### src/rtl/if1_inst_queue_if.sv
// Handshake bundle between the IF1 fetch return path, the instruction queue and ID.
// master = front end / ID side driving the queue; slave = the queue itself.
interface if1_inst_queue_if #(
  parameter int unsigned WORD  = 32,
  parameter int unsigned PTR_W = 2
);
  logic             flush_in;
  logic [WORD-1:0]  IF1_PC_in;
  logic [WORD-1:0]  IF1_inst_in;
  logic             ICache_valid_in;
  logic             ID_ready_in;
  logic [WORD-1:0]  IF1_ID_PC_out;
  logic [WORD-1:0]  IF1_ID_inst_out;
  logic             IF1_ID_valid_out;
  logic             IF1_stall_out;
  logic [PTR_W:0]   count_out;

  modport master (
    output flush_in, IF1_PC_in, IF1_inst_in, ICache_valid_in, ID_ready_in,
    input  IF1_ID_PC_out, IF1_ID_inst_out, IF1_ID_valid_out, IF1_stall_out, count_out
  );

  modport slave (
    input  flush_in, IF1_PC_in, IF1_inst_in, ICache_valid_in, ID_ready_in,
    output IF1_ID_PC_out, IF1_ID_inst_out, IF1_ID_valid_out, IF1_stall_out, count_out
  );
endinterface

### src/rtl/if1_inst_queue.sv
// IF1 instruction queue: show-ahead circular FIFO of {PC, inst} pairs feeding ID,
// with full back-pressure to fetch and a flush that empties it on branch redirect.
module if1_inst_queue #(
  parameter int unsigned DEPTH = 4,
  parameter int unsigned PTR_W = 2,
  parameter int unsigned WORD  = 32
) (
  input  logic               clk,
  input  logic               rst,
  if1_inst_queue_if.slave    bus
);

  logic [WORD-1:0]  pc_mem   [DEPTH];
  logic [WORD-1:0]  inst_mem [DEPTH];
  logic [PTR_W-1:0] rd_ptr;
  logic [PTR_W-1:0] wr_ptr;
  logic [PTR_W:0]   count;
  logic             full;
  logic             empty;
  logic             enq;
  logic             deq;

  assign full  = (count == (PTR_W+1)'(DEPTH));
  assign empty = (count == '0);

  // A full queue refuses the offer even if the head drains this cycle.
  assign enq = bus.ICache_valid_in & ~full & ~bus.flush_in;
  assign deq = ~empty & bus.ID_ready_in & ~bus.flush_in;

  always_ff @(posedge clk) begin
    if (rst) begin
      rd_ptr <= '0;
      wr_ptr <= '0;
      count  <= '0;
      for (int unsigned i = 0; i < DEPTH; i++) begin
        pc_mem[i]   <= '0;
        inst_mem[i] <= '0;
      end
    end else if (bus.flush_in) begin
      rd_ptr <= '0;
      wr_ptr <= '0;
      count  <= '0;
    end else begin
      if (enq) begin
        pc_mem[wr_ptr]   <= bus.IF1_PC_in;
        inst_mem[wr_ptr] <= bus.IF1_inst_in;
        wr_ptr           <= wr_ptr + PTR_W'(1);
      end
      if (deq) begin
        rd_ptr <= rd_ptr + PTR_W'(1);
      end
      case ({enq, deq})
        2'b10:   count <= count + (PTR_W+1)'(1);
        2'b01:   count <= count - (PTR_W+1)'(1);
        default: count <= count;
      endcase
    end
  end

  assign bus.IF1_ID_PC_out    = pc_mem[rd_ptr];
  assign bus.IF1_ID_inst_out  = inst_mem[rd_ptr];
  assign bus.IF1_ID_valid_out = ~empty;
  assign bus.IF1_stall_out    = full;
  assign bus.count_out        = count;

endmodule

### src/flat_wrapper.sv
// flat-port wrapper written by rule: the top's interface ports become plain ports
module if1_inst_queue_flat 
#(
  parameter int unsigned DEPTH = 4,
  parameter int unsigned PTR_W = 2,
  parameter int unsigned WORD  = 32
)
  (clk, rst, bus_flush_in, bus_IF1_PC_in, bus_IF1_inst_in, bus_ICache_valid_in, bus_ID_ready_in, bus_IF1_ID_PC_out, bus_IF1_ID_inst_out, bus_IF1_ID_valid_out, bus_IF1_stall_out, bus_count_out);
  if1_inst_queue_if #(.WORD(WORD), .PTR_W(PTR_W)) bus_i ();
  input  logic clk;
  input  logic rst;
  input wire logic [$bits(bus_i.flush_in)-1:0] bus_flush_in;
  input wire logic [$bits(bus_i.IF1_PC_in)-1:0] bus_IF1_PC_in;
  input wire logic [$bits(bus_i.IF1_inst_in)-1:0] bus_IF1_inst_in;
  input wire logic [$bits(bus_i.ICache_valid_in)-1:0] bus_ICache_valid_in;
  input wire logic [$bits(bus_i.ID_ready_in)-1:0] bus_ID_ready_in;
  output wire logic [$bits(bus_i.IF1_ID_PC_out)-1:0] bus_IF1_ID_PC_out;
  output wire logic [$bits(bus_i.IF1_ID_inst_out)-1:0] bus_IF1_ID_inst_out;
  output wire logic [$bits(bus_i.IF1_ID_valid_out)-1:0] bus_IF1_ID_valid_out;
  output wire logic [$bits(bus_i.IF1_stall_out)-1:0] bus_IF1_stall_out;
  output wire logic [$bits(bus_i.count_out)-1:0] bus_count_out;
  assign bus_i.flush_in = bus_flush_in;
  assign bus_i.IF1_PC_in = bus_IF1_PC_in;
  assign bus_i.IF1_inst_in = bus_IF1_inst_in;
  assign bus_i.ICache_valid_in = bus_ICache_valid_in;
  assign bus_i.ID_ready_in = bus_ID_ready_in;
  assign bus_IF1_ID_PC_out = bus_i.IF1_ID_PC_out;
  assign bus_IF1_ID_inst_out = bus_i.IF1_ID_inst_out;
  assign bus_IF1_ID_valid_out = bus_i.IF1_ID_valid_out;
  assign bus_IF1_stall_out = bus_i.IF1_stall_out;
  assign bus_count_out = bus_i.count_out;
  if1_inst_queue #(.DEPTH(DEPTH), .PTR_W(PTR_W), .WORD(WORD)) u_core (.clk(clk), .rst(rst), .bus(bus_i));
endmodule
### config.mk
export PLATFORM = asap7
export DESIGN_NAME = if1_inst_queue_flat
export DESIGN_NICKNAME = d
export VERILOG_FILES = /design/src/rtl/if1_inst_queue_if.sv /design/src/rtl/if1_inst_queue.sv /design/src/flat_wrapper.sv
export SDC_FILE = /design/constraint.sdc
export NUM_CORES = 1
export LEC_CHECK = 0
export ABC_AREA = 1
export BUFFER_PORTS_ARGS = -buffer_cell BUFx3_ASAP7_75t_R
export CAP_MARGIN = 20
export CORE_MARGIN = 0.5
export CORE_UTILIZATION = 30
export CORNER = TC
export CTS_BUF_LIST = BUFx8_ASAP7_75t_R
export DETAILED_ROUTE_END_ITERATION = 10
export HOLD_SLACK_MARGIN = 8.0
export SYNTH_ARGS = -nofsm -noshare
export SYNTH_HDL_FRONTEND = slang
export SYNTH_SLANG_ARGS = --single-unit
### constraint.sdc
# times in ps, capacitances in fF
create_clock -name clk -period 300 [get_ports clk]
set_input_delay 45 -clock clk [delete_from_list [all_inputs] [get_ports clk]]
set_output_delay 45 -clock clk [all_outputs]
set_load 1 [all_outputs]
### asap7_excerpts/config.mk
# Excerpt of asap7/config.mk
# The design's config.mk overrides what is set with ?=.
export DONT_USE_CELLS          = *x1p*_ASAP7* *xp*_ASAP7*
export DONT_USE_CELLS          += SDF* ICG*
export PLACE_DENSITY ?= 0.60
export MIN_ROUTING_LAYER       ?= M2
export MIN_CLK_ROUTING_LAYER   ?= M4
export MAX_ROUTING_LAYER       ?= M7
### asap7_excerpts/tech.lef
# Excerpt of asap7/lef/asap7_tech_1x_201209.lef
LAYER M1
  TYPE ROUTING ;
  DIRECTION VERTICAL ;
  PITCH 0.036 ;
  WIDTH 0.018 ;
END M1
LAYER M2
  TYPE ROUTING ;
  DIRECTION HORIZONTAL ;
  WIDTH 0.018 ;
  PITCH 0.045 0.036 ;
END M2
LAYER M3
  TYPE ROUTING ;
  DIRECTION VERTICAL ;
  PITCH 0.036 ;
  WIDTH 0.018 ;
END M3
LAYER M4
  TYPE ROUTING ;
  DIRECTION HORIZONTAL ;
  PITCH 0.048 ;
  WIDTH 0.024 ;
END M4
LAYER M5
  TYPE ROUTING ;
  DIRECTION VERTICAL ;
  PITCH 0.048 ;
  WIDTH 0.024 ;
END M5
LAYER M6
  TYPE ROUTING ;
  DIRECTION HORIZONTAL ;
  PITCH 0.064 ;
  WIDTH 0.032 ;
END M6
LAYER M7
  TYPE ROUTING ;
  DIRECTION VERTICAL ;
  PITCH 0.064 ;
  WIDTH 0.032 ;
  TYPE ROUTING ;
  DIRECTION VERTICAL ;
END M7
# Excerpt of asap7/lef/asap7sc7p5t_28_R_1x_220121a.lef
SITE asap7sc7p5t
  CLASS CORE ;
  SIZE 0.054 BY 0.270 ;
END asap7sc7p5t
### asap7_excerpts/setRC.tcl
# Excerpt of asap7/setRC.tcl
# Resistance in kohm and capacitance in fF, per um of wire. Final timing uses extracted values instead.
set_layer_rc -layer M2 -resistance 4.62311E-02 -capacitance 1.84542E-01
set_layer_rc -layer M3 -resistance 3.63251E-02 -capacitance 1.53955E-01
set_layer_rc -layer M4 -resistance 2.03083E-02 -capacitance 1.89434E-01
set_layer_rc -layer M5 -resistance 1.93005E-02 -capacitance 1.71593E-01
set_layer_rc -layer M6 -resistance 1.18619E-02 -capacitance 1.76146E-01
set_layer_rc -layer M7 -resistance 1.25311E-02 -capacitance 1.47030E-01
set_wire_rc -signal -resistance 3.23151E-02 -capacitance 1.73323E-01
set_wire_rc -clock -resistance 5.13971E-02 -capacitance 1.44549E-01
### asap7_excerpts/cells.lib
/* Excerpt of the cell library that the flow read, with its values unchanged. Cells: for some kinds
   of gate, the type with the most total area after synthesis of the first run. It also covers part
   of the worst setup path after layout of the first run. Some of that path's arcs have their delay
   table, with only the index points near the path's slews and loads. Of an arc's conditions, only
   those that set its delay on the path are kept. Units and nominal conditions, the same in each
   file, are given once. Everything else is left out. */
/* asap7/lib/NLDM/asap7sc7p5t_AO_RVT_TT_nldm_211120.lib.gz */
library (asap7sc7p5t_AO_RVT_TT_nldm_211120) {
  delay_model : table_lookup;
  capacitive_load_unit (1,ff);
  leakage_power_unit : "1pW";
  time_unit : "1ps";
  voltage_unit : "1V";
  input_threshold_pct_fall : 50;
  input_threshold_pct_rise : 50;
  nom_temperature : 25;
  nom_voltage : 0.7;
  output_threshold_pct_fall : 50;
  output_threshold_pct_rise : 50;
  slew_lower_threshold_pct_fall : 10;
  slew_lower_threshold_pct_rise : 10;
  slew_upper_threshold_pct_fall : 90;
  slew_upper_threshold_pct_rise : 90;
  operating_conditions (PVT_0P7V_25C) {
    process : 1;
    temperature : 25;
    voltage : 0.7;
  }
  lu_table_template (delay_template_7x7_x1) {
    variable_1 : input_net_transition;
    variable_2 : total_output_net_capacitance;
  }
  cell (AO21x1_ASAP7_75t_R) {
    area : 0.08748;
    leakage_power () {
      value : 121.333;
    }
    pin (Y) {
      direction : output;
      function : "(A1 * A2) + (B)";
      timing () {
        related_pin : "B";
        timing_sense : positive_unate;
        timing_type : combinational;
        when : "(!A1 * A2)";
        cell_fall (delay_template_7x7_x1) {
          index_1 ("10, 20, 40, 80, 160");
          index_2 ("0.72, 1.44");
          values ( \
            "22.0584, 25.1099", \
            "24.6174, 27.6486", \
            "28.9417, 32.0751", \
            "35.149, 38.4277", \
            "44.1108, 47.6239" \
          );
        }
      }
    }
    pin (A1) {
      direction : input;
      capacitance : 0.556025;
      rise_capacitance : 0.556025;
      fall_capacitance : 0.547479;
    }
    pin (A2) {
      direction : input;
      capacitance : 0.57002;
      rise_capacitance : 0.57002;
      fall_capacitance : 0.56961;
    }
    pin (B) {
      direction : input;
      capacitance : 0.570737;
      rise_capacitance : 0.56451;
      fall_capacitance : 0.570737;
    }
  }
}
/* asap7/lib/NLDM/asap7sc7p5t_INVBUF_RVT_TT_nldm_220122.lib.gz */
library (asap7sc7p5t_INVBUF_RVT_TT_nldm_211120) {
  lu_table_template (delay_template_7x7_x1) {
    variable_1 : input_net_transition;
    variable_2 : total_output_net_capacitance;
  }
  cell (BUFx10_ASAP7_75t_R) {
    area : 0.20412;
    pin (Y) {
      direction : output;
      function : "A";
      timing () {
        related_pin : "A";
        timing_sense : positive_unate;
        timing_type : combinational;
        cell_fall (delay_template_7x7_x1) {
          index_1 ("10, 20");
          index_2 ("23.04, 46.08");
          values ( \
            "31.3623, 39.8417", \
            "35.0221, 43.5095" \
          );
        }
      }
    }
    pin (A) {
      direction : input;
      capacitance : 1.20694;
      rise_capacitance : 1.20694;
      fall_capacitance : 1.20673;
    }
  }
  cell (BUFx3_ASAP7_75t_R) {
    area : 0.08748;
    pin (Y) {
      direction : output;
      function : "A";
      timing () {
        related_pin : "A";
        timing_sense : positive_unate;
        timing_type : combinational;
        cell_rise (delay_template_7x7_x1) {
          index_1 ("10, 20");
          index_2 ("1.44, 2.88, 5.76");
          values ( \
            "17.108, 19.5031, 23.7218", \
            "20.3993, 22.7706, 26.961" \
          );
        }
      }
    }
    pin (A) {
      direction : input;
      capacitance : 0.62959;
      rise_capacitance : 0.62959;
      fall_capacitance : 0.629566;
    }
  }
  cell (INVx2_ASAP7_75t_R) {
    area : 0.05832;
    pin (Y) {
      direction : output;
      function : "!A";
      timing () {
        related_pin : "A";
        timing_sense : negative_unate;
        timing_type : combinational;
        cell_fall (delay_template_7x7_x1) {
          index_1 ("20, 40, 80");
          index_2 ("2.88, 5.76");
          values ( \
            "12.9774, 18.1067", \
            "17.2747, 24.2315", \
            "22.9061, 32.6405" \
          );
        }
      }
    }
    pin (A) {
      direction : input;
      capacitance : 1.19281;
      rise_capacitance : 1.19281;
      fall_capacitance : 1.19161;
    }
  }
}
/* asap7/lib/NLDM/asap7sc7p5t_OA_RVT_TT_nldm_211120.lib.gz */
library (asap7sc7p5t_OA_RVT_TT_nldm_211120) {
  cell (OAI22x1_ASAP7_75t_R) {
    area : 0.1458;
    leakage_power () {
      value : 175.944;
    }
    pin (Y) {
      direction : output;
      function : "(!A1 * !A2) + (!B1 * !B2)";
    }
    pin (A1) {
      direction : input;
      capacitance : 1.07027;
      rise_capacitance : 1.05422;
      fall_capacitance : 1.07027;
    }
    pin (A2) {
      direction : input;
      capacitance : 1.2082;
      rise_capacitance : 1.2082;
      fall_capacitance : 1.20629;
    }
    pin (B1) {
      direction : input;
      capacitance : 0.978748;
      rise_capacitance : 0.977069;
      fall_capacitance : 0.978748;
    }
    pin (B2) {
      direction : input;
      capacitance : 1.12179;
      rise_capacitance : 1.12179;
      fall_capacitance : 1.1063;
    }
  }
}
/* asap7/lib/NLDM/asap7sc7p5t_SEQ_RVT_TT_nldm_220123.lib */
library (asap7sc7p5t_SEQ_RVT_TT_nldm_220123) {
  lu_table_template (delay_template_7x7) {
    variable_1 : input_net_transition;
    variable_2 : total_output_net_capacitance;
  }
  cell (DFFHQNx1_ASAP7_75t_R) {
    area : 0.2916;
    leakage_power () {
      value : 229.737;
    }
    pin (QN) {
      direction : output;
      function : "IQN";
    }
    pin (CLK) {
      direction : input;
      capacitance : 0.474736;
      rise_capacitance : 0.474467;
      fall_capacitance : 0.474736;
    }
    pin (D) {
      direction : input;
      capacitance : 0.558822;
      rise_capacitance : 0.558822;
      fall_capacitance : 0.555706;
    }
    ff (IQN,IQNN) {
      clocked_on : "CLK";
      next_state : "!D";
    }
  }
  cell (DFFHQNx2_ASAP7_75t_R) {
    area : 0.30618;
    pin (QN) {
      direction : output;
      function : "IQN";
      timing () {
        related_pin : "CLK";
        timing_sense : non_unate;
        timing_type : rising_edge;
        cell_rise (delay_template_7x7) {
          index_1 ("5, 10, 20");
          index_2 ("2.88, 5.76, 11.52");
          values ( \
            "59.7977, 68.7304, 83.0843", \
            "61.5686, 70.4949, 84.8516", \
            "64.8046, 73.7333, 88.09" \
          );
        }
      }
    }
    pin (CLK) {
      direction : input;
      capacitance : 0.474859;
      rise_capacitance : 0.474859;
      fall_capacitance : 0.474516;
    }
    pin (D) {
      direction : input;
      capacitance : 0.559029;
      rise_capacitance : 0.559029;
      fall_capacitance : 0.555874;
    }
    ff (IQN,IQNN) {
      clocked_on : "CLK";
      next_state : "!D";
    }
  }
}
/* asap7/lib/NLDM/asap7sc7p5t_SIMPLE_RVT_TT_nldm_211120.lib.gz */
library (asap7sc7p5t_SIMPLE_RVT_TT_nldm_211120) {
  lu_table_template (delay_template_7x7_x1) {
    variable_1 : input_net_transition;
    variable_2 : total_output_net_capacitance;
  }
  cell (NAND2x1_ASAP7_75t_R) {
    area : 0.08748;
    leakage_power () {
      value : 91.2355;
    }
    pin (Y) {
      direction : output;
      function : "(!A) + (!B)";
      timing () {
        related_pin : "A";
        timing_sense : negative_unate;
        timing_type : combinational;
        cell_rise (delay_template_7x7_x1) {
          index_1 ("10, 20");
          index_2 ("0.72, 1.44");
          values ( \
            "12.0925, 15.154", \
            "15.7507, 18.7545" \
          );
        }
      }
    }
    pin (A) {
      direction : input;
      capacitance : 0.990183;
      rise_capacitance : 0.990183;
      fall_capacitance : 0.953971;
    }
    pin (B) {
      direction : input;
      capacitance : 0.990331;
      rise_capacitance : 0.988843;
      fall_capacitance : 0.990331;
    }
  }
}
**Use of the excerpt's cells after synthesis of the first run**

Cells by type:

| library cell | number | area (um^2) |
|---|---|---|
| DFFHQNx1 | 265 | 77.274 |
| OAI22x1 | 255 | 37.179 |
| AO21x1 | 261 | 22.832 |
| NAND2x1 | 73 | 6.386 |
| BUFx3 | 10 | 0.875 |
| INVx2 | 1 | 0.058 |
| other types (16) | 210 | 19.493 |
| total | 1075 | 164.098 |

**Worst setup path after layout of the first run, arc by arc**

Loads are pin plus wire capacitance. Wire resistance can move a delay away from a plain table lookup.

- Path type: reg-to-output
- Clock arrival at the launching flip-flop: 80.0 ps

Arcs:

| library cell | timing arc | transitions | wire delay to the input (ps) | input slew (ps) | fanout | load (fF) | arc delay (ps) |
|---|---|---|---|---|---|---|---|
| DFFHQNx2 | CLK -> QN | rise -> rise | 0.0 | 16.2 | 3 | 3.53 | 65.4 |
| INVx2 | A -> Y | rise -> fall | 0.6 | 32.1 | 2 | 3.60 | 17.1 |
| BUFx10 | A -> Y | fall -> fall | 0.1 | 19.8 | 32 | 27.96 | 31.1 |
| AO21x1 | B -> Y | fall -> fall | 18.8 | 64.6 | 1 | 0.71 | 32.7 |
| AO21x1 | B -> Y | fall -> fall | 0.1 | 10.9 | 1 | 0.99 | 23.4 |
| NAND2x1 | A -> Y | fall -> rise | 0.0 | 11.9 | 1 | 0.89 | 13.5 |
| BUFx3 | A -> Y | rise -> rise | 0.1 | 15.0 | 1 | 1.23 | 18.4 |

- Arrival: 301.5 ps
- Required time: 255.0 ps
- Slack: -46.5 ps

==> results.md, run 1 <==
* Pins Over Slew Limit at 0
* Failing checks: negative setup slack
* Largest net degree at the start of global routing at 41
* Drt pass-1 iters at 4
* Crit-path max FO at 32
* Core ar. at 542 µm²
* Num CTS Buffers at 34
* WHS Endpoint: u_core.bus.count_out[2]
* Area after DPL at 175 µm²
* Via density at 7.64
* Die height at 24.4 µm
* Post-synth cell types at 22
* Reg2Reg Depth at 6
* XOR/XNOR Fraction of Synth Area at 0.00293
* Setup crit end kind: primary output
* Synthesized cell area at 164 µm²
* Root buffer cell: BUFx8
* Setup TNS at -2639 ps
* Final Skew at 5.27 ps
* Avg Synthesized Cell Area at 0.153 µm²
* Synth area leaders: DFFHQNx1 (47%), OAI22x1 (23%), AO21x1 (14%)
* Count leader, synth: DFFHQNx1
* Maximum vdd drop at 2.80 mV
* Tmin final at 347 ps
* Compound-gate portion of the synthesized area at 0.375
* Worst hold-check path type: in -> reg
* Largest area contributor in the netlist: DFFHQNx1
* Tcrit/Tclk final at 1.16
* Clock Pin Slew Worst Setup and Hold Paths at 16 ps
* Yosys reg bits at 265
* FP Rows at 86
* Pwr Density at 11300 nW/µm²
* Data arrival, critical path at 302 ps
* Outcome: finished with violations
* Max Cap Viol at 0
* Leading cell types by count after synthesis: DFFHQNx1 (265), AO21x1 (261), OAI22x1 (255)
* Slew @ Worst Pin at 104 ps
* Antenna-violating nets left at 0
* Fmax at 2890 MHz
* Worst hold start: bus_flush_in
* Reg-to-Reg Start: u_core.bus.count_out[1]
* Share of cells above drive strength 1 at 0.257
* DRC violation count after routing at 0
* Number of global-route vias before repair at 10700
* Antenna diode count at 0
* First-pass GRT wire length at 5.91 mm
* Crit path required time at 255 ps
* Main combinational cell family by area after synthesis: compound AO/OA/AOI/OAI gates
* GRT Residual Overflow at 0
* Syn Nets at 1144
* Wirelength, routed at 3.97 mm
* Top FF cell, synth: DFFHQNx1
* DR vias at 11300
* Ys async rst share at 0
* P&R area growth vs syn at 17.5%
* Clk buf depth at 3
* Final #Nets at 1346
* I/O pins at 138
* Die area at 595 µm²
* Hold Violations, Final at 0
* Ys Warns at 1
* Reg2reg end: u_core.pc_mem[1][27]
* CTS H-tree lvls at 2
* Fin worst setup slack at -46.5 ps
* DR WL/cell at 2.69 µm
* Die width at 24.4 µm
* Critical path type: reg -> out
* Fillers at 2519
* Final setup fails at 64
* Adder-Cell Fraction of Synth Area at 0
* TritonCTS clock tree: built
* Simple-gate share of the synthesized area at 0.0558
* Pleak at 189 nW
* Rel. slew slack at 0.674
* FF-to-FF setup slack at 18 ps
* Worst setup SP type: flip-flop
* Gr usage total at 0.0797
* Placer Congestion at 0.530
* Port bufs at 137
* Worst skew pair latency at 80 ps
* Starting DRT DRC Count at 197
* HPWL Detailed at 2.42 mm
* WHS Path Cells at 4
* Unrepaired setup endpoints after global routing: yes
* Initial Util at 0.303
* Fin area at 193 µm²
* Mapped Cells at 1075
* CTS sink cnt at 265
* Register area share after synthesis at 0.471
* Post-synth top area share at 0.471
state kept, by name, summed over array words and instances (netlist names), named ones only:
signal / flops
u_core.bus.count_out: 3
u_core.inst_mem: 128
u_core.pc_mem: 128
u_core.rd_ptr: 2
u_core.wr_ptr: 2
worst max-delay path: stages, from the launching register on:
cell,delay (ps)
DFFHQNx2,65
INVx2,17
BUFx10,31
AO21x1,33
AO21x1,23
NAND2x1,14
BUFx3,18
placed cells by master, fill, tap and decap left out, types with 2 or more instances in the layout:
cell / instances
BUFx2: 66
BUFx10: 9
AND2x2: 2
BUFx6f: 22
BUFx16f: 3
BUFx3: 153
XOR2x2: 2
NAND2x1: 73
INVx1: 88
BUFx8: 44
AO21x1: 257
AOI21x1: 3
NOR3x1: 2
AO21x2: 4
NAND2x2: 2
DFFHQNx1: 263
BUFx12f: 9
OAI21x1: 6
INVx2: 6
OAI22x1: 255
NOR2x1: 20
OA21x2: 5
layout make-up:
type	count	area (µm²)	share of cell area
Timing Repair inverter	1	0.117	0.000605
Inverter	78	3.60	0.0187
Tap cell	172	5.02	0.0260
Clock inverter	17	0.787	0.00408
Clock buffer	44	7.70	0.0399
Multi-Input combinational cell	634	71.3	0.370
Sequential cell	265	77.3	0.401
Timing Repair Buffer	263	27.0	0.140
worst max-delay path by stage:
stage / end / startpoint
2_1_floorplan: u_core.pc_mem[0][10] / u_core.bus.count_out[0]
3_3_place_gp: bus_IF1_ID_inst_out[28] / flip-flop
3_5_place_dp: bus_IF1_ID_inst_out[29] / flip-flop
4_1_cts: bus_IF1_ID_inst_out[29] / flip-flop
5_1_grt: bus_IF1_ID_PC_out[30] / flip-flop
6_report: bus_IF1_ID_PC_out[19] / flip-flop
routing by layer:
| layer | up-vias | wire [µm] | global-route usage |
|---|---|---|---|
| M7 | - | 0 | 0 |
| M5 | 0 | 92 | 0.0152 |
| M6 | 0 | 0 | 0 |
| M1 | 4264 | - | - |
| M2 | 6261 | 1630 | 0.189 |
| M3 | 598 | 1950 | 0.165 |
| M4 | 138 | 297 | 0.0169 |
power breakdown:
group	switching [W]	internal (W)	total [W]
Combinational	0.000115	0.000100	0.000215
Clock	0.000379	0.000505	0.000884
Sequential	0.0000125	0.00107	0.00109
Total	0.000507	0.00168	0.00218
per-stage QoR:
step | cells | total power, W | worst slack (ps) | util | hold slack (ps)
after global routing | 1474 | 0.00224 | -56.6 | 0.356 | 9.81
after detailed placement | 1330 | 0.00132 | 23.0 | 0.324 | 50.5
after CTS | 1471 | 0.00220 | -49.1 | 0.354 | 8.09
after global placement | 1330 | 0.00132 | 21.5 | 0.324 | 49.9
final | 1474 | 0.00218 | -46.5 | 0.356 | 11.4
after floorplan | 1075 | 0.00125 | 23.7 | - | 48.7
cells by family after synthesis:
family,count (synthesis)
xor gates and xnor gates,3
DFF,265
buffers and inverters,176
AOI/OAI and AO/OA,530
and+or+nand+nor,101
repair_timing:
item | CTS | global route
hold buffers | 66 | 0
endpoints found under the setup margin | 64 | 65
endpoints found under the hold margin | 256 | 0
gates resized for setup | 37 | 13
cloned | 11 | 1
setup buffers | 3 | 2
pin swaps | 1 | 9
Note: power is estimated with default switching activity, not from simulation.
==> inputs of run 2 (changes only) <==
Settings changed: BUFFER_PORTS_ARGS -buffer_cell BUFx3_ASAP7_75t_R to -buffer_cell BUFx2_ASAP7_75t_R, CORE_MARGIN 0.5 to default, PLACE_DENSITY from default to 0.5.
==> run 2 against run 1 <==
The flow still finishes with violations (negative setup slack). Sequential cell count did not move. Clock-buffer cell count fell by 3. Sequential power barely moved. Design area rose by 0.30%. Global-route usage barely moved. Core utilization rose by 0.10 points. Worst hold slack improved by 2.0 ps. Sequential share of layout area fell by 0.12 points.
==> results.md, run 2 (synthesis gave the netlist of run 1 again) <==
* Outcome: finished with violations
* Failing checks: negative setup slack
* M4 WL post-DR at 248 µm (-16%)
* Critical path type: reg -> out
* Wl on M2 at 1.88 mm (+15%)
* P&R area growth vs syn at 17.8%
* HPWL Detailed at 2.60 mm (+7.3%)
* Port bufs at 137 (unchanged)
* Placement Setup Slack at 23.4 ps (+0.413 ps)
* Final Skew at 3.48 ps (-1.80 ps)
* GRT Residual Overflow at 0 (unchanged)
* Worst setup SP type: flip-flop
* Unrepaired setup endpoints after global routing: yes
* CTS H-tree lvls at 2 (unchanged)
* Fillers at 2545 (+1.0%)
* CTS sink cnt at 265 (unchanged)
* DRC violation count after routing at 0 (unchanged)
* Total design power at 0.00214 W (-1.9%)
* Switch share at 0.235 (+0.00347)
* Core ar. at 542 µm² (unchanged)
* Sequential Power Share at 0.507 (+0.010)
* Drt pass-1 iters at 3 (-1)
* Post-layout instance count excluding filler cells at 1491 (+1.2%)
* Combinational power share at 0.099 (about the same)
* Setup TNS at -3149 ps (-510 ps)
* First-pass GRT wire length at 6.32 mm (+6.9%)
* Crit path required time at 255 ps (about the same)
* Number of global-route vias before repair at 10800 (+1.3%)
* Starting DRT DRC Count at 177 (-10%)
* Fmax at 2790 MHz (-3.2%)
* Clock Pin Slew Worst Setup and Hold Paths at 15 ps (about the same)
* DR vias at 11300 (+0.45%)
* M3 WL at 2.00 mm (+2.7%)
* Setup crit end kind: primary output
* Num CTS Buffers at 35 (+2.9%)
* Antenna diode count at 0 (unchanged)
* Wirelength, routed at 4.26 mm (+7.4%)
* Placer Congestion at 0.522 (-1.6%)
* I/O pins at 138 (unchanged)
* Pins Over Slew Limit at 0 (unchanged)
* Tmin final at 358 ps (+11.5 ps)
* Clk pwr share at 0.394 (-0.011)
* Post-layout util at 0.357 (+0.00105)
* Final setup fails at 64 (unchanged)
* DR WL/cell at 2.86 µm (+6.1%)
* Die width at 25.4 µm (+4.1%)
* Pleak at 191 nW (+0.97%)
* Internal power at 0.00164 W (-2.4%)
* Commonest non-fill, non-tap cell in the layout: DFFHQNx1
* Share of cells above drive strength 1 at 0.269 (+0.0126)
* Die height at 25.4 µm (+4.1%)
* Antenna-violating nets left at 0 (unchanged)
* Worst skew pair latency at 80 ps (about the same)
* Largest net degree at the start of global routing at 52 (+27%)
* Max Cap Viol at 0 (unchanged)
* Rel. slew slack at 0.652 (-0.0219)
* Final #Nets at 1372 (+1.9%)
* Root buffer cell: BUFx8
* Data arrival, critical path at 313 ps (+12 ps)
* Via density at 7.59 (-0.69%)
* Maximum vdd drop at 2.94 mV (+5.3%)
* Tcrit/Tclk final at 1.19 (+0.0385)
* Pwr Density at 11100 nW/µm² (-2.2%)
* Hold Violations, Final at 0 (unchanged)
* Slew @ Worst Pin at 111 ps (+6.99 ps)
* Sw Pwr at 0.000504 W (-0.48%)
* Crit-path max FO at 41 (+28%)
* Gr usage total at 0.0792 (-0.000426)
* FP Rows at 86 (unchanged)
* Worst hold-check path type: in -> reg
* Placed Cells at 1344 (+1.1%)
* TritonCTS clock tree: built
* Initial Util at 0.303 (unchanged)
* Clk buf depth at 3 (unchanged)
* Fin worst setup slack at -58.1 ps (-11.5 ps)
* Most frequent cells in the layout: DFFHQNx1 (263), AO21x1 (257), OAI22x1 (255)
* Die area at 645 µm² (+8.4%)
-- run 2: changes by cell type in the layout (fill, tap and decap cells not counted), moves of 2 or more --
cell     before  now
BUFx2        66  157
BUFx10        9    7
BUFx4f        0    4
INVx2         6    4
BUFx6f       22   26
BUFx12f       9   12
BUFx8        44   41
BUFx3       153   77
INVx1        88   84
-- run 2: area by class of cell --
class / count / area, µm² / area share
flip-flops and latches: 265 / 77.3 / 0.400
clock buffers: 41 / 7.17 / 0.0371
inverters: 78 / 3.59 / 0.0185
multi-input cells: 634 / 71.3 / 0.369
repair inverters: 2 / 0.233 / 0.00121
repair buffers: 287 / 28.2 / 0.146
clock inverters: 12 / 0.583 / 0.00302
well taps: 172 / 5.02 / 0.0259
-- run 2: worst max-delay path: stages (launching register included) --
cell,delay [ps]
DFFHQNx2,69
BUFx6f,33
AO21x1,37
AO21x1,25
NAND2x1,15
BUFx2,22
-- run 2: repair_timing --
action / 4_1_cts / 5_1_grt
hold buffers: 66 / 0
pin swaps: 14 / 6
setup buffers: 8 / 2
cloned: 12 / 6
endpoints found under the hold margin: 256 / 0
gates resized for setup: 66 / 30
endpoints found under the setup margin: 65 / 64
-- run 2: final timing paths --
path,depth (start not counted),from,endpoint,slack [ps]
setup / recovery,5,flip-flop,bus_IF1_ID_inst_out[11],-58
hold / removal,4,bus_flush_in,u_core.bus.count_out[1],13
setup reg to reg,7,u_core.bus.count_out[1],u_core.inst_mem[1][2],18
hold reg to reg,1,u_core.pc_mem[3][25],u_core.pc_mem[3][25],50
-- run 2: per-stage QoR --
step           hold WS [ps]  instance area, µm²
6_report               13.4                 193
3_5_place_dp           50.4                 175
2_1_floorplan          48.7                 164
5_1_grt                11.1                 193
4_1_cts                9.67                 192
3_3_place_gp           49.9                 175
-- run 2: power by group through the flow --
stage                     clock network, W  registers, W  logic (W)
after floorplan                          0       0.00112   0.000135
after global placement                   0       0.00112   0.000190
after detailed placement                 0       0.00112   0.000190
after CTS                         0.000859       0.00109   0.000212
after global routing              0.000898       0.00109   0.000223
final                             0.000844       0.00109   0.000211
-- run 2: per-layer routing --
| layer | up-vias | global-route usage | share of wire |
|---|---|---|---|
| M1 | 4307 | - | - |
| M2 | 6421 | 0.192 | 0.44 |
| M3 | 455 | 0.157 | 0.47 |
| M4 | 129 | 0.0178 | 0.058 |
| M5 | 0 | 0.0191 | 0.031 |
| M6 | 0 | 0 | 0 |
| M7 | - | 0 | 0 |
==> inputs of run 3 (changes only) <==
Settings changed: REMOVE_ABC_BUFFERS from default to 1.
==> run 3 against run 2 <==
The flow still finishes with violations (negative setup slack). Die area stayed put. Sequential power is essentially flat. Critical path depth is 3 higher. Non-clock buffer count decreased by 7. Clock-buffer cell count up 5. Power up 3.0%. Fmax increased by 1.6%. Register-to-register slack got worse by 4 ps. Design area is 0.16% lower. Via count about the same. Final cell count hardly changed.
==> results.md, run 3 (synthesis gave the netlist of run 1 again) <==
* Outcome: finished with violations
* Failing checks: negative setup slack
* Setup crit end kind: primary output
* First-pass GRT wire length at 6.08 mm (-3.8%)
* Crit path required time at 255 ps (about the same)
* Critical path type: reg -> out
* DR WL/cell at 2.77 µm (-3.0%)
* DRC violation count after routing at 0 (unchanged)
* CTS H-tree lvls at 2 (unchanged)
* Clock Pin Slew Worst Setup and Hold Paths at 15 ps (about the same)
* Max layer used: M5
* Wl on M2 at 1.90 mm (+0.96%)
* Num CTS Buffers at 35 (unchanged)
* Commonest non-fill, non-tap cell in the layout: DFFHQNx1
* Via density at 7.59 (about the same)
* M4 WL post-DR at 280 µm (+13%)
* FP Rows at 86 (unchanged)
* Cell Chain, Critical Path: BUFx12f > BUFx12f > INVx8 > BUFx6f > AO21x1 > AO21x1 > NAND2x1 > BUFx3
* Number of global-route vias before repair at 10600 (-1.8%)
* Gr usage total at 0.0757 (-0.00350)
* Final Skew at 4.85 ps (+1.38 ps)
* Tmin final at 352 ps (-5.65 ps)
* Most frequent cells in the layout: DFFHQNx1 (263), AO21x1 (257), OAI22x1 (255)
* Slew @ Worst Pin at 108 ps (-3.12 ps)
* Worst hold-check path type: in -> reg
* Hold Violations, Final at 0 (unchanged)
* TritonCTS clock tree: built
* Tcrit/Tclk final at 1.17 (-0.0188)
* Max incr delay on CP at 66 ps (-2 ps)
* Core ar. at 542 µm² (unchanged)
* Worst skew pair latency at 82 ps (about the same)
* Die area at 645 µm² (unchanged)
* Worst path buffer plus inverter count at 5 (+3)
* Rel. slew slack at 0.661 (+0.00975)
* Worst hold start: bus_IF1_inst_in[27]
* Data arrival, critical path at 307 ps (-6 ps)
* Die height at 25.4 µm (unchanged)
* Pwr Density at 11400 nW/µm² (+3.2%)
* P&R area growth vs syn at 17.7%
* Fmax at 2840 MHz (+1.6%)
* Post-layout instance count excluding filler cells at 1490 (-0.067%)
* GRT Residual Overflow at 0 (unchanged)
* Unrepaired setup endpoints after global routing: yes
* Root buffer cell: BUFx8
* Initial Util at 0.303 (unchanged)
* Starting DRT DRC Count at 161 (-9.0%)
* Antenna-violating nets left at 0 (unchanged)
* Pleak at 188 nW (-1.5%)
* Placer Congestion at 0.532 (+1.9%)
* Share of cells above drive strength 1 at 0.270 (+0.000963)
* I/O pins at 138 (unchanged)
* Die width at 25.4 µm (unchanged)
* M3 WL at 1.84 mm (-7.9%)
* Pins Over Slew Limit at 0 (unchanged)
* Worst setup SP type: flip-flop
* Wirelength, routed at 4.13 mm (-3.0%)
* Drt pass-1 iters at 4 (+1)
* Delay-heaviest family, CP: buffers and inverters
* Final #Nets at 1364 (-0.58%)
* Maximum vdd drop at 3.20 mV (+8.8%)
* Antenna diode count at 0 (unchanged)
* Reg-to-Reg Start: u_core.bus.count_out[1]
* Placed Cells at 1339 (-0.37%)
* HPWL Detailed at 2.49 mm (-4.2%)
* Largest net degree at the start of global routing at 40 (-23%)
* CTS sink cnt at 265 (unchanged)
* Port bufs at 137 (unchanged)
* Crit-path max FO at 8 (-80%)
* Clk buf depth at 3 (unchanged)
* Fin worst setup slack at -52.4 ps (+5.65 ps)
* Setup TNS at -2973 ps (+176 ps)
* DR vias at 11300 (-0.044%)
* Max Cap Viol at 0 (unchanged)
* Critical path's slowest cell: DFFHQNx3
* Final setup fails at 64 (unchanged)
==> run 3: final cells by class <==
type	count	area, µm²
multi-input cells	634	71.3
clock inverters	14	0.700
repair buffers	280	26.9
repair inverters	1	0.146
fillers	2545	349
well taps	172	5.02
inverters	78	3.60
clock buffers	46	8.05
flip-flops and latches	265	77.3
==> run 3: final timing paths <==
| kind | endpoint | slack (ps) | cells after the start |
|---|---|---|---|
| setup / recovery | bus_IF1_ID_inst_out[11] | -52 | 8 |
| hold / removal | u_core.inst_mem[1][27] | 16 | 4 |
| setup reg to reg | u_core.inst_mem[1][11] | 14 | 6 |
| hold reg to reg | u_core.inst_mem[3][4] | 50 | 1 |
==> run 3: stage by stage <==
step / cell area [µm²] / hold slack [ps] / setup WS, ps / total power, W / utilization
after floorplan: 152 / 49.0 / -711 / 0.00124 / -
after global placement: 174 / 49.8 / 19.5 / 0.00131 / 0.321
after CTS: 191 / 11.1 / -58.4 / 0.00222 / 0.353
final: 193 / 16.3 / -52.4 / 0.00221 / 0.356
after detailed placement: 174 / 50.4 / 17.4 / 0.00131 / 0.321
after global routing: 193 / 11.3 / -65.4 / 0.00227 / 0.356
==> run 3: repair_timing <==
| item | 4_1_cts | 5_1_grt |
|---|---|---|
| hold buffers | 67 | 0 |
| setup buffers | 6 | 6 |
| gates cloned | 10 | 2 |
| setup endpoints to repair | 64 | 78 |
| pin swaps | 6 | 6 |
| endpoints found under the hold margin | 258 | 0 |
| gates resized for setup | 57 | 24 |
==> run 3: metal layers <==
metal	vias up	GRT usage
M7	-	0
M6	0	0
M5	0	0.0190
M4	120	0.0182
M3	507	0.142
M2	6382	0.191
M1	4298	-
==> run 3: report_power, final <==
group	switching, W	leakage, nW	internal (W)
clock network	0.000386	11.5	0.000526
logic	0.000117	119	0.0000919
registers	0.0000121	58.4	0.00107
total	0.000515	188	0.00169
==> run 3: worst register-to-register path: stages, from the launching register on <==
cell,delay [ps]
DFFHQNx1,66
NAND2x2,28
OAI21x1,26
NOR2x2,24
NAND2x1,23
BUFx24,35
OAI22x1,65
